$ cat config.mk
export PLATFORM = asap7
export DESIGN_NAME = cache_mem_arbiter
export DESIGN_NICKNAME = d
export VERILOG_FILES = /design/src/rtl/cache_mem_arbiter.sv
export SDC_FILE = /design/constraint.sdc
export NUM_CORES = 1
export LEC_CHECK = 0
export BUFFER_PORTS_ARGS = -buffer_cell BUFx4_ASAP7_75t_R
export CAP_MARGIN = 15
export CELL_PAD_IN_SITES_DETAIL_PLACEMENT = 1
export CELL_PAD_IN_SITES_GLOBAL_PLACEMENT = 1
export CORE_MARGIN = 1
export CORE_UTILIZATION = 15
export CORNER = BC
export DETAILED_ROUTE_END_ITERATION = 7
export HOLD_SLACK_MARGIN = 15.0
export PLACE_DENSITY = 0.85
export SYNTH_ARGS = -nofsm -noshare
export SYNTH_HDL_FRONTEND = slang
export SYNTH_SLANG_ARGS = --single-unit
$ cat constraint.sdc
# times in ps, capacitances in fF
create_clock -name CLK -period 110 [get_ports CLK]
set_input_delay 5.5 -clock CLK [delete_from_list [all_inputs] [get_ports CLK]]
set_output_delay 5.5 -clock CLK [all_outputs]
set_load 3 [all_outputs]
$ cat src/rtl/cache_mem_arbiter.sv
// Arbitrates a single-ported memory bus between icache fills and dcache fills/writebacks.
// Define ARB_STARVATION_GUARD_EN to bound consecutive dcache grants while icache is waiting.
module cache_mem_arbiter #(
  parameter int MAX_D_STREAK = 4
) (
  input  logic        CLK,
  input  logic        nRST,
  input  logic        icache_mem_REN,
  input  logic [31:0] icache_mem_addr,
  output logic        icache_mem_ready,
  output logic [31:0] icache_mem_load,
  input  logic        dcache_mem_REN,
  input  logic        dcache_mem_WEN,
  input  logic [31:0] dcache_mem_addr,
  input  logic [31:0] dcache_mem_store,
  output logic        dcache_mem_ready,
  output logic [31:0] dcache_mem_load,
  output logic        mem_REN,
  output logic        mem_WEN,
  output logic [31:0] mem_addr,
  output logic [31:0] mem_store,
  input  logic        mem_ready,
  input  logic [31:0] mem_load
);

  typedef enum logic [1:0] {IDLE, GNT_I, GNT_D} state_t;

  state_t state, next_state;
  logic   i_req, d_req, guard_fire;

  assign i_req = icache_mem_REN;
  assign d_req = dcache_mem_REN | dcache_mem_WEN;

`ifdef ARB_STARVATION_GUARD_EN
  logic [3:0] streak;

  assign guard_fire = (streak == 4'(MAX_D_STREAK));

  // Streak only moves on grants issued from IDLE; it can never pass MAX_D_STREAK.
  always_ff @(posedge CLK) begin
    if (!nRST) begin
      streak <= '0;
    end else if (state == IDLE) begin
      if (next_state == GNT_I)
        streak <= '0;
      else if (next_state == GNT_D)
        streak <= i_req ? streak + 4'd1 : 4'd0;
    end
  end
`else
  assign guard_fire = 1'b0;
`endif

  always_ff @(posedge CLK) begin
    if (!nRST)
      state <= IDLE;
    else
      state <= next_state;
  end

  // A grant ends on completion or when the requester withdraws (abort).
  always_comb begin
    next_state = state;
    case (state)
      IDLE: begin
        if (d_req && i_req)
          next_state = guard_fire ? GNT_I : GNT_D;
        else if (d_req)
          next_state = GNT_D;
        else if (i_req)
          next_state = GNT_I;
      end
      GNT_I: if (mem_ready || !i_req) next_state = IDLE;
      GNT_D: if (mem_ready || !d_req) next_state = IDLE;
      default: next_state = IDLE;
    endcase
  end

  always_comb begin
    icache_mem_ready = 1'b0;
    icache_mem_load  = '0;
    dcache_mem_ready = 1'b0;
    dcache_mem_load  = '0;
    mem_REN          = 1'b0;
    mem_WEN          = 1'b0;
    mem_addr         = '0;
    mem_store        = '0;
    case (state)
      GNT_I: begin
        mem_REN          = icache_mem_REN;
        mem_addr         = icache_mem_addr;
        icache_mem_ready = mem_ready;
        icache_mem_load  = mem_load;
      end
      GNT_D: begin
        mem_WEN          = dcache_mem_WEN;
        mem_REN          = dcache_mem_REN & ~dcache_mem_WEN;
        mem_addr         = dcache_mem_addr;
        mem_store        = dcache_mem_store;
        dcache_mem_ready = mem_ready;
        dcache_mem_load  = mem_load;
      end
      default: ;
    endcase
  end

endmodule

Word level (Yosys, flattened, before mapping)
Cells that the tools add are included.
{"block": "word_totals", "register_bits": 2, "out_inout_bits": 132, "wordCells": 30}
{"block": "classes", "n_eq_ne": 5, "n_mux": 14, "bitwise": 3, "reduce_logical": 7}
{"operator": "32-bit 2-to-1 mux", "count": 3}
{"operator": "32-bit case mux with 2 select lines", "count": 1}
{"operator": "2-bit 2-to-1 mux", "count": 5}
{"operator": "2-bit case mux with 3 select lines", "count": 1}
{"operator": "2-bit != test (second input constant)", "count": 2}
{"operator": "4-bit != test (second input constant)", "count": 1}
{"operator": "1-bit 2-to-1 mux", "count": 3}
{"operator": "3-bit AND reduction", "count": 1}
{"operator": "2-bit by 1-bit == test with 1-bit output (second input constant)", "count": 1}
{"operator": "2-bit == test (second input constant)", "count": 1}
{"operator": "1-bit logical NOT", "count": 2}
{"operator": "2-bit logical NOT", "count": 1}
{"operator": "1-bit logical OR", "count": 2}
{"operator": "1-bit case mux with 2 select lines", "count": 1}
{"operator": "1-bit AND", "count": 1}
{"operator": "1-bit logical AND", "count": 1}
{"operator": "1-bit NOT", "count": 1}
{"operator": "1-bit bitwise OR", "count": 1}

Logic depth before layout (Yosys ltp)
Gate-level depths: netlist of the first run.
{"block": "logic_depth", "ltp_word": 5, "depth_mapped": 5, "mapped_depth_nobuf": 3}

Least setup slack after synthesis of the first run
OpenSTA, ideal clock, no wires.
{"block": "synth_timing", "kind": "reg-to-output", "from": "register state[1]", "to": "output mem_addr[10]", "arrival_time_ps": 115.6, "required_ps": 104.5, "slack_ps": -11.1, "path_stages_with_launch": 6, "cell_sequence": "DFFHQNx1 -> BUFx6f -> INVx4 -> AND2x4 -> BUFx6f -> AO22x2"}
{"block": "synth_between", "elab_chain_len": 2, "elab_cells_between_ends": 3, "classes_between": "eq/ne (2); mux (1)"}
{"item": "start, declared", "line_no": "28", "rtl": "state_t state, next_state;"}
{"item": "start signal, assigned", "line_no": "58", "rtl": "state <= next_state;"}
{"item": "2-bit == test / 2-bit by 1-bit == test with 1-bit output (equally long branches)", "line_no": "88", "rtl": "case (state)"}
{"item": "32-bit case mux with 2 select lines (*)", "line_no": "88"}
{"item": "end, declared", "line_no": "20", "rtl": "output logic [31:0] mem_addr,"}
Every way passes the cells marked *; elsewhere a longest branch is shown, timed or not.

Final worst setup path of the first run
{"block": "layout_timing", "from": "register state[1]", "to": "output icache_mem_load[16]"}
{"block": "layout_between", "elab_chain_len": 2}
{"item": "2-bit by 1-bit == test with 1-bit output", "line_no": "88"}
{"item": "32-bit 2-to-1 mux", "line_no": "88"}
{"item": "end, declared", "line_no": "11", "rtl": "output logic [31:0] icache_mem_load,"}
No other way between the ends.

==> run_results.csv, run 1 <==
group,metric,value,unit
status,status,"finished with violations",
status,violations,"negative setup slack",
routing,drt_iter0_markers,39,
power,p_leak,55.4,nW
sta,worst_pin_slew,57.9,ps
sta,setup_viol_count_final,134,
worst_setup_path,critical_path.max_fanout,26,
worst_setup_path,slowest_stage,"DFFHQNx2",
routing,wl,1460,microns
synth,synth_comb_area_leader,"simple AND/OR/NAND/NOR gates",
die,die_w,13.1,microns
synth,syn_avg_cell_area,0.106,sq um
cells_and_area,n_antenna_cell,0,
grt,grt_usage,9.38,%
synth,synth-compound-area-share,28.3,%
placed_design,place_inst,502,
placed_design,port-buffer-count,265,
synth,yosys.area_share.simple,49.6,%
worst_setup_path,crit_buf_inv,2,
synth,yosysUniqueCellTypes,17,
routing,wl_m2,437,microns
routing,wl_m3,632,microns
power,switching_power,316,uW
job,max_cap_viol_count,0,
die,core_area,119,sq um
worst_setup_path,path_cells,"BUFx3 > AND3x2 > BUFx4",
cts,cts.clk_slew.worst_paths,6,ps
grt,grt_pass1_vias,3403,
sta,finClkSkew,1.11,ps
power,swShare,33.7,%
cells_and_area,num-fill-cells,790,
cells_and_area,layout.nets,592,
grt,grt_max_degree,27,
routing,vias_per_cell,6.17,
die,die_h,13.1,microns
sta,worst_slew_margin_rel,81.9,%
worst_setup_path,arrival,171,ps
worst_hold_path,hp-class,"in2reg",
worst_setup_path,cp_top_family,"buffers and inverters",
cts,clkLatencyLatePin,33,ps
cells_and_area,areaGrowthSynthToFinish,234,%
cells_and_area,fin_cells,537,
cts,htreeDepth,1,
routing,ant_nets,0,
worst_setup_path,crit_required,105,ps
sta,setup_slack,-67.0,ps
synth,yosysWarnings,1,
cells_and_area,regArea,0.612,sq um
synth,syn_nets,307,
die,rows,40,
power,power_frac_comb,86.3,%
power,p_int,621,uW
cts,cts-root-buf,"BUFx4",
sta,min_period,177,ps
synth,postSynthCellCount,173,
sta,rsz0062_at_grt,"true",
worst_setup_path,crit_path_end_kind,"output pin",
cells_and_area,drive_gt1_share,95.8,%
synth,ys_ff_latch,2,
synth,synth_area,18.4,sq um
cells_and_area,largest-register,"state",
sta,timing.final.crit_share,161,%
grt,grt-ovfl-total,0,
cells_and_area,final_util,51.5,%
cts,cts_sinks,2,
placed_design,gp_congestion,0.575,
die,die-area,171,sq um
power,irDropWorstVdd,0.00605,V
routing,vias,3311,
cells_and_area,mostFrequentLayoutCells,"BUFx4 (160), BUFx6f (97), AND3x2 (52), AND3x4 (33), AO22x2 (32)",
sta,finalMaxSlewViolations,0,
routing,drc,0,
routing,wl_m4,279,microns
power,clock_power_share,10.2,%
synth,synthXorXnorAreaFrac,0,%
die,io_pins,266,
cts,max-clock-path-buffers,2,
worst_setup_path,path_class,"reg2out",
die,start_util,15.4,%
power,pwr-share-seq,3.5,%
cts,cts_tree,"done",
cells_and_area,layout_commonest_cell,"BUFx4",
cells_and_area,largest_reg_flops,2,
cells_and_area,reg_top3,"state: 2 flops",
placed_design,pre_cts_slack,-42.8,ps
sta,hold_viol,0,
cells_and_area,fin_area,61.3,sq um
placed_design,place_hpwl,1050,microns
placed_design,placed_area,49.0,sq um
power,p_per_area,15300,nW/um^2
synth,synthAdderAreaFrac,0,%
grt,grt_pass1_wl,1970,microns
worst_setup_path,start_kind,"register",
synth,ys_seq_area_share,3.18,%
cells_and_area,multiInputGateArea,19.7,sq um
cts,cts_buffers,3,
routing,first_pass_iters,4,
routing,wire_per_inst,2.72,microns
power,p_total,938,uW
sta,fmaxAchievable,5.65,GHz
worst_setup_path,crit_path_max_incr_delay,49,ps
-- power by group through the flow --
stage | combinational, mW | sequential, mW | clock, mW
3_5_place_dp | 0.648 | 0.0333 | 0
5_1_grt | 0.833 | 0.0329 | 0.0980
3_3_place_gp | 0.642 | 0.0333 | 0
2_1_floorplan | 0.311 | 0.0307 | 0
4_1_cts | 0.759 | 0.0327 | 0.0955
6_report | 0.809 | 0.0327 | 0.0953
-- metal layers --
layer	global-route usage, %	up-vias
M7	0	-
M6	0	0
M5	3.54	2
M4	8.17	110
M3	18.7	344
M2	15.8	1623
M1	-	1232
-- synth_stat cells --
| library cell | n | area [sq um] |
|---|---|---|
| OAI21x1 | 1 | 0.117 |
| BUFx6f | 13 | 1.90 |
| OA211x2 | 1 | 0.117 |
| OA21x2 | 2 | 0.204 |
| INVx4 | 2 | 0.175 |
| INVx1 | 2 | 0.0875 |
| DFFHQNx1 | 2 | 0.583 |
| AO22x1 | 2 | 0.262 |
| BUFx12f | 1 | 0.262 |
| BUFx2 | 11 | 0.802 |
| BUFx3 | 3 | 0.262 |
| AO32x1 | 1 | 0.117 |
| AND3x1 | 96 | 8.40 |
| AND2x4 | 2 | 0.292 |
| AO22x2 | 30 | 4.37 |
| AND3x2 | 3 | 0.306 |
| AND4x1 | 1 | 0.102 |
-- cell families after synthesis --
logic type | after synthesis
AO/OA/AOI/OAI | 37
buffers and inverters | 32
flip-flops | 2
AND/OR/NAND/NOR | 102
-- path summary, 6_finish.rpt --
kind              startpoint                   to  slack (ps)  depth (start not counted)
hold / removal     mem_ready             state[1]          16                          4
setup / recovery    state[1]  icache_mem_load[16]         -67                          3
setup reg to reg    state[0]             state[0]         -53                          6
hold reg to reg     state[1]             state[0]          88                          3
-- repair_timing --
| action | CTS | global route |
|---|---|---|
| endpoints found under the setup margin | 134 | 134 |
| setup buffers | 4 | 3 |
| resized for setup | 202 | 63 |
| pin swaps | 45 | 13 |
| gates cloned | 13 | 5 |
| hold buffers | 7 | 0 |
| endpoints found under the hold margin | 2 | 0 |
-- area by class of cell --
cell class / instances / area share, %
repair inverters: 1 / 0.238
clock buffers: 4 / 0.618
repair buffers: 302 / 61.7
inverters: 4 / 0.547
flip-flops and latches: 2 / 0.999
multi-input cells: 144 / 32.1
well taps: 80 / 3.81
-- tightest hold or removal path, delay by kind of cell --
kind / cells / cell delay (ps)
buffers and inverters: 3 / 35
AOI/OAI and AO/OA: 1 / 17
-- per-stage QoR --
stage / setup TNS [ps] / hold slack, ps
2_1_floorplan: -733 / 6.18
3_5_place_dp: -4044 / 27.0
3_3_place_gp: -4046 / 26.3
4_1_cts: -7715 / 15.4
6_report: -8068 / 16.4
5_1_grt: -8591 / 17.2
(Power assumes the default switching activity.)
==> run 2, diff against run 1 <==
==> constraint.sdc (replaced) <==
# times in ps, capacitances in fF
create_clock -name CLK -period 110 [get_ports CLK]
set_input_delay 5.5 -clock CLK [delete_from_list [all_inputs] [get_ports CLK]]
set_output_delay 5.5 -clock CLK [all_outputs]
set_load 1 [all_outputs]
==> run 2 against run 1 <==
The flow still finishes with violations (negative setup slack). Clock-buffer cell count fell by 1. Final cell count fell by 3.0%. Routed wire length fell by 15%. Largest cell class unchanged.
==> run_results.csv, run 2 (synthesis gave the netlist of run 1 again) <==
group,metric,value,unit
sta,holdWs,15.9,ps
routing,vias,3196,
routing,wl,1250,microns
worst_setup_path,crit_start,"state[1]",
grt,grt-ovfl-total,0,
power,p_per_area,14200,nW/um^2
cts,cts.clk_slew.worst_paths,7,ps
cells_and_area,areaGrowthSynthToFinish,176,%
sta,min_period,175,ps
sta,worst_slew_margin_rel,83.6,%
worst_setup_path,slowest_stage,"DFFHQNx2",
worst_hold_path,hp-class,"in2reg",
sta,hold_viol,0,
cells_and_area,drive_gt1_share,77.1,%
placed_design,place_hpwl,1040,microns
routing,ant_nets,0,
cts,cts-root-buf,"BUFx4",
die,io_pins,266,
grt,grt_use_m3,16.1,%
job,max_cap_viol_count,0,
grt,grt_max_degree,46,
cells_and_area,layout_commonest_cell,"BUFx4",
worst_setup_path,path_class,"reg2out",
cells_and_area,layout.nets,577,
placed_design,port-buffer-count,265,
routing,wire_per_inst,2.39,microns
worst_setup_path,start_kind,"register",
cts,clkLatencyLatePin,32,ps
sta,finClkSkew,0.300,ps
grt,grt_pass1_vias,3376,
placed_design,gp_congestion,0.580,
cells_and_area,final_util,42.5,%
worst_setup_path,cp_top_family,"flip-flops",
die,rows,40,
worst_setup_path,crit_buf_inv,3,
worst_hold_path,min_path_cells,4,
status,violations,"negative setup slack",
status,status,"finished with violations",
worst_setup_path,crit_path_max_incr_delay,50,ps
worst_setup_path,ff2ff_setup_slack,-36,ps
cells_and_area,n_antenna_cell,0,
die,die_h,13.1,microns
die,core_area,119,sq um
cells_and_area,largest_reg_flops,2,
cells_and_area,reg_top3,"state: 2 flops",
cts,max-clock-path-buffers,2,
cts,htreeDepth,1,
routing,drc,0,
worst_setup_path,crit_path_end_kind,"output pin",
power,p_total,717,uW
sta,fmaxAchievable,5.71,GHz
routing,drt_iter0_markers,46,
sta,timing.final.crit_share,159,%
grt,grt_util_m4,5.86,%
sta,worst_pin_slew,52.6,ps
worst_setup_path,path_cells,"INVx4 > BUFx12f > AND3x1 > BUFx4f",
grt,grtUsagem2,13.4,%
power,irDropWorstVdd,0.00417,V
sta,finalMaxSlewViolations,0,
cells_and_area,mostFrequentLayoutCells,"BUFx4 (190), AND3x1 (96), BUFx4f (47), BUFx6f (43), AO22x2 (32)",
cts,cts_sinks,2,
sta,setup_slack,-65.1,ps
routing,vias_per_cell,6.13,
power,p_leak,40.6,nW
worst_setup_path,reg2reg_to,"state[0]",
die,die_w,13.1,microns
sta,setup_viol_count_final,134,
cts,cts_buffers,3,
die,start_util,15.4,%
grt,grt_pass1_wl,1760,microns
cells_and_area,largest-register,"state",
worst_setup_path,cp-endpoint,"dcache_mem_load[19]",
grt,grt_usage,8.28,%
worst_setup_path,arrival,170,ps
sta,rsz0062_at_grt,"true",
worst_setup_path,crit_required,105,ps
die,die-area,171,sq um
routing,first_pass_iters,3,
worst_setup_path,critical_path.max_fanout,45,
worst_setup_path,path_depth,4,
grt,busiest_layer,"M3",
cts,cts_tree,"done",
worst_setup_path,r2r_cells,5,
worst_setup_path,r2r_start,"state[0]",
## run 2: cell count changes in the layout (fill, tap and decap cells not counted), moves of 10 or more
cell / delta
AND3x1: +82
BUFx6f: -54
AND3x2: -49
AND3x4: -33
BUFx4: +30
BUFx4f: +25
BUFx12f: -10
## run 2: layout make-up
| class | count | area, sq um |
|---|---|---|
| fillers | 809 | 68.4 |
| repair buffers | 291 | 32.4 |
| multi-input cells | 141 | 14.6 |
| well taps | 80 | 2.33 |
| flip-flops and latches | 2 | 0.612 |
| clock buffers | 3 | 0.306 |
| inverters | 4 | 0.262 |
## run 2: through the flow
step	setup WS, ps	setup TNS [ps]	cell area, sq um	cells
after floorplan	-8.64	-386	18.8	173
after global placement	-33.4	-3432	45.9	503
after detailed placement	-35.3	-3609	45.9	503
after CTS	-59.6	-7386	49.9	521
after global routing	-66.4	-8008	50.6	521
final	-65.1	-7538	50.6	521
## run 2: worst min-delay path by stage
stage,start,endpoint,slack [ps]
final,mem_ready,state[1],16
after global placement,nRST,state[0],25
after floorplan,nRST,state[0],6
after global routing,nRST,state[0],18
after CTS,mem_ready,state[1],17
after detailed placement,nRST,state[0],26
## run 2: metal layers
metal	vias up	part of all wire, %	routed length (microns)
M1	1198	-	-
M4	179	14	174
M3	307	45	558
M5	0	12	153
M7	-	0	0
M6	0	0	0
M2	1512	29	358
## run 2: worst register-to-register path: stages, from the launching register on
cell and delay (ps):
DFFHQNx2 52, BUFx3 21, BUFx12f 16, OAI21x1 8, OA21x2 16, AND4x1 22
## run 2: report_power, final
part,internal (mW),switching [mW],total [mW]
Clock,0.0643,0.0149,0.0792
Combinational,0.411,0.193,0.604
Sequential,0.0300,0.00322,0.0332
## run 2: repair_timing
item | in CTS | in global routing
pin swaps | 39 | 19
hold buffers | 7 | 0
endpoints found under the setup margin | 134 | 134
setup buffers | 4 | 1
hold endpoints to repair | 2 | 0
cloned | 4 | 0
resized for setup | 97 | 43
==> run 3, diff against run 2 <==
- GPL_TIMING_DRIVEN: unset -> 0
- clock period: 110 -> 160 ps (I/O delays scaled with it)
==> run 3 against run 2 <==
The run still ends with negative setup slack unresolved. Register-to-register slack gained 50 ps. Die area is the same. Via count grew 0.91%. Sequential power shrank 37%. First-iteration DRC count grew 4.3%. Critical endpoint is now mem_addr[29].
==> run_results.csv, run 3 (synthesis gave the netlist of run 1 again) <==
group,metric,value,unit
status,status,"finished with violations",
status,violations,"negative setup slack",
cts,cts_sinks,2,
worst_setup_path,crit_required,152,ps
cts,htreeDepth,1,
sta,fmaxAchievable,5.79,GHz
routing,first_pass_iters,2,
die,io_pins,266,
cells_and_area,largest_reg_flops,2,
routing,vias,3225,
cells_and_area,mostFrequentLayoutCells,"BUFx4 (200), AND3x1 (95), BUFx6f (51), BUFx4f (38), AO22x2 (30)",
worst_setup_path,slowest_stage,"DFFHQNx1",
grt,grt_pass1_wl,1830,microns
worst_setup_path,reg2reg_to,"state[0]",
cells_and_area,final_util,45.1,%
power,p_leak,43.7,nW
cells_and_area,reg_top3,"state: 2 flops",
worst_setup_path,path_class,"reg2out",
routing,drc,0,
cts,cts_tree,"done",
routing,vias_per_cell,6.01,
worst_setup_path,crit_start,"state[1]",
placed_design,gp_congestion,0.595,
placed_design,port-buffer-count,265,
die,core_area,119,sq um
worst_setup_path,crit_path_max_incr_delay,37,ps
worst_setup_path,arrival,165,ps
cells_and_area,layout.nets,593,
cells_and_area,drive_gt1_share,77.2,%
sta,min_period,173,ps
grt,grt-ovfl-total,0,
power,irDropWorstVdd,0.00371,V
power,p_per_area,10000,nW/um^2
sta,finClkSkew,0.369,ps
power,switching_power,155,uW
cts,cts_buffers,3,
grt,grt_max_degree,13,
grt,grt_pass1_vias,3248,
cells_and_area,layout_commonest_cell,"BUFx4",
cells_and_area,areaGrowthSynthToFinish,193,%
worst_setup_path,ff2ff_setup_slack,15,ps
sta,rsz0062_at_grt,"true",
die,die-area,171,sq um
worst_setup_path,critical_path.max_fanout,10,
worst_hold_path,hold_path_startpoint,"dcache_mem_REN",
cells_and_area,num-fill-cells,821,
cts,max-clock-path-buffers,2,
sta,finalMaxSlewViolations,0,
power,p_total,539,uW
cts,clkLatencyLatePin,32,ps
sta,setup_slack,-12.6,ps
cts,cts.clk_slew.worst_paths,6,ps
power,power_frac_comb,86.0,%
worst_setup_path,start_kind,"register",
cells_and_area,n_antenna_cell,0,
worst_setup_path,r2r_cells,6,
power,p_int,384,uW
cells_and_area,largest-register,"state",
die,die_w,13.1,microns
routing,ant_nets,0,
sta,hold_viol,0,
grt,grt_usage,8.60,%
sta,setup_viol_count_final,121,
worst_setup_path,crit_path_end_kind,"output pin",
routing,wire_per_inst,2.48,microns
die,die_h,13.1,microns
worst_hold_path,hp-class,"in2reg",
power,pwr-share-seq,3.9,%
cells_and_area,fin_cells,537,
die,rows,40,
cts,cts-root-buf,"BUFx4",
routing,wl,1330,microns
routing,drt_iter0_markers,48,
placed_design,place_hpwl,1100,microns
sta,timing.final.crit_share,108,%
job,max_cap_viol_count,0,
worst_setup_path,cp-endpoint,"mem_addr[29]",
worst_setup_path,path_cells,"BUFx6f > INVx6 > AND2x4 > BUFx6f > AO22x2 > BUFx6f",
worst_setup_path,cp_common_cell,"BUFx6f",
die,start_util,15.4,%
sta,worst_pin_slew,27.4,ps
power,swShare,28.8,%
placed_design,place_inst,518,
sta,worst_slew_margin_rel,91.4,%
worst_setup_path,r2r_start,"state[0]",
power,clock_power_share,10.1,%
[run 3: changes by cell type in the layout (fill, tap and decap cells not counted), moves of 2 or more]
cell	before	now
BUFx12f	2	9
INVx4	2	0
AND3x4	0	4
AND3x2	3	0
AO22x1	0	2
INVx6	0	2
BUFx3	4	7
BUFx6f	43	51
BUFx4f	47	38
AO22x2	32	30
DFFHQNx1	0	2
BUFx4	190	200
DFFHQNx2	2	0
[run 3: final cells by class]
type | count | area, sq um | area share [%]
multi-input combinational | 139 | 14.7 | 27.4
sequential | 2 | 0.583 | 1.09
buffer | 27 | 4.45 | 8.28
inverter | 4 | 0.321 | 0.597
tap | 80 | 2.33 | 4.34
clock buffer | 3 | 0.306 | 0.570
timing repair buffer | 282 | 31.0 | 57.7
[run 3: routing by layer]
metal	GRT usage [%]	routed length (microns)	vias to the layer above
M1	-	-	1228
M2	14.9	381	1534
M3	16.1	562	337
M4	7.88	268	126
M5	3.74	118	0
M6	0	0	0
M7	0	0	-
[run 3: how the worst min path moves through the flow]
stage,endpoint,cells past startpoint
floorplan,state[0],1
global placement,state[0],2
global route,state[1],3
CTS,state[1],3
detailed placement,state[0],2
finish,state[1],3
[run 3: through the flow]
stage | area, sq um | setup slack, ps | hold slack (ps) | TNS (ps)
floorplan | 18.4 | 39.6 | 8.13 | 0
global placement | 47.7 | 14.8 | 27.1 | 0
detailed placement | 47.7 | 14.4 | 27.3 | 0
CTS | 51.5 | -12.9 | 16.5 | -1026
global route | 53.7 | -17.5 | 17.2 | -1564
finish | 53.7 | -12.6 | 16.7 | -957
[run 3: critical path: cells and delay by family (launching register included)]
| kind | cells | cell delay (ps) |
|---|---|---|
| AO/OA/AOI/OAI | 1 | 21 |
| AND/OR/NAND/NOR | 1 | 18 |
| buffers and inverters | 4 | 53 |
| flip-flops | 1 | 37 |
[run 3: power groups by stage]
stage	Clock (mW)	Sequential [mW]	Combinational, mW
2_1_floorplan	0	0.0211	0.143
3_3_place_gp	0	0.0212	0.390
3_5_place_dp	0	0.0212	0.394
4_1_cts	0.0552	0.0208	0.437
5_1_grt	0.0565	0.0209	0.479
6_report	0.0546	0.0208	0.463
[run 3: timing repair]
action | in CTS | in global routing
setup buffers | 4 | 1
pin swaps | 1 | 0
setup endpoints to repair | 123 | 129
gates cloned | 1 | 5
resized for setup | 105 | 48
hold buffers | 6 | 0
hold endpoints to repair | 2 | 0
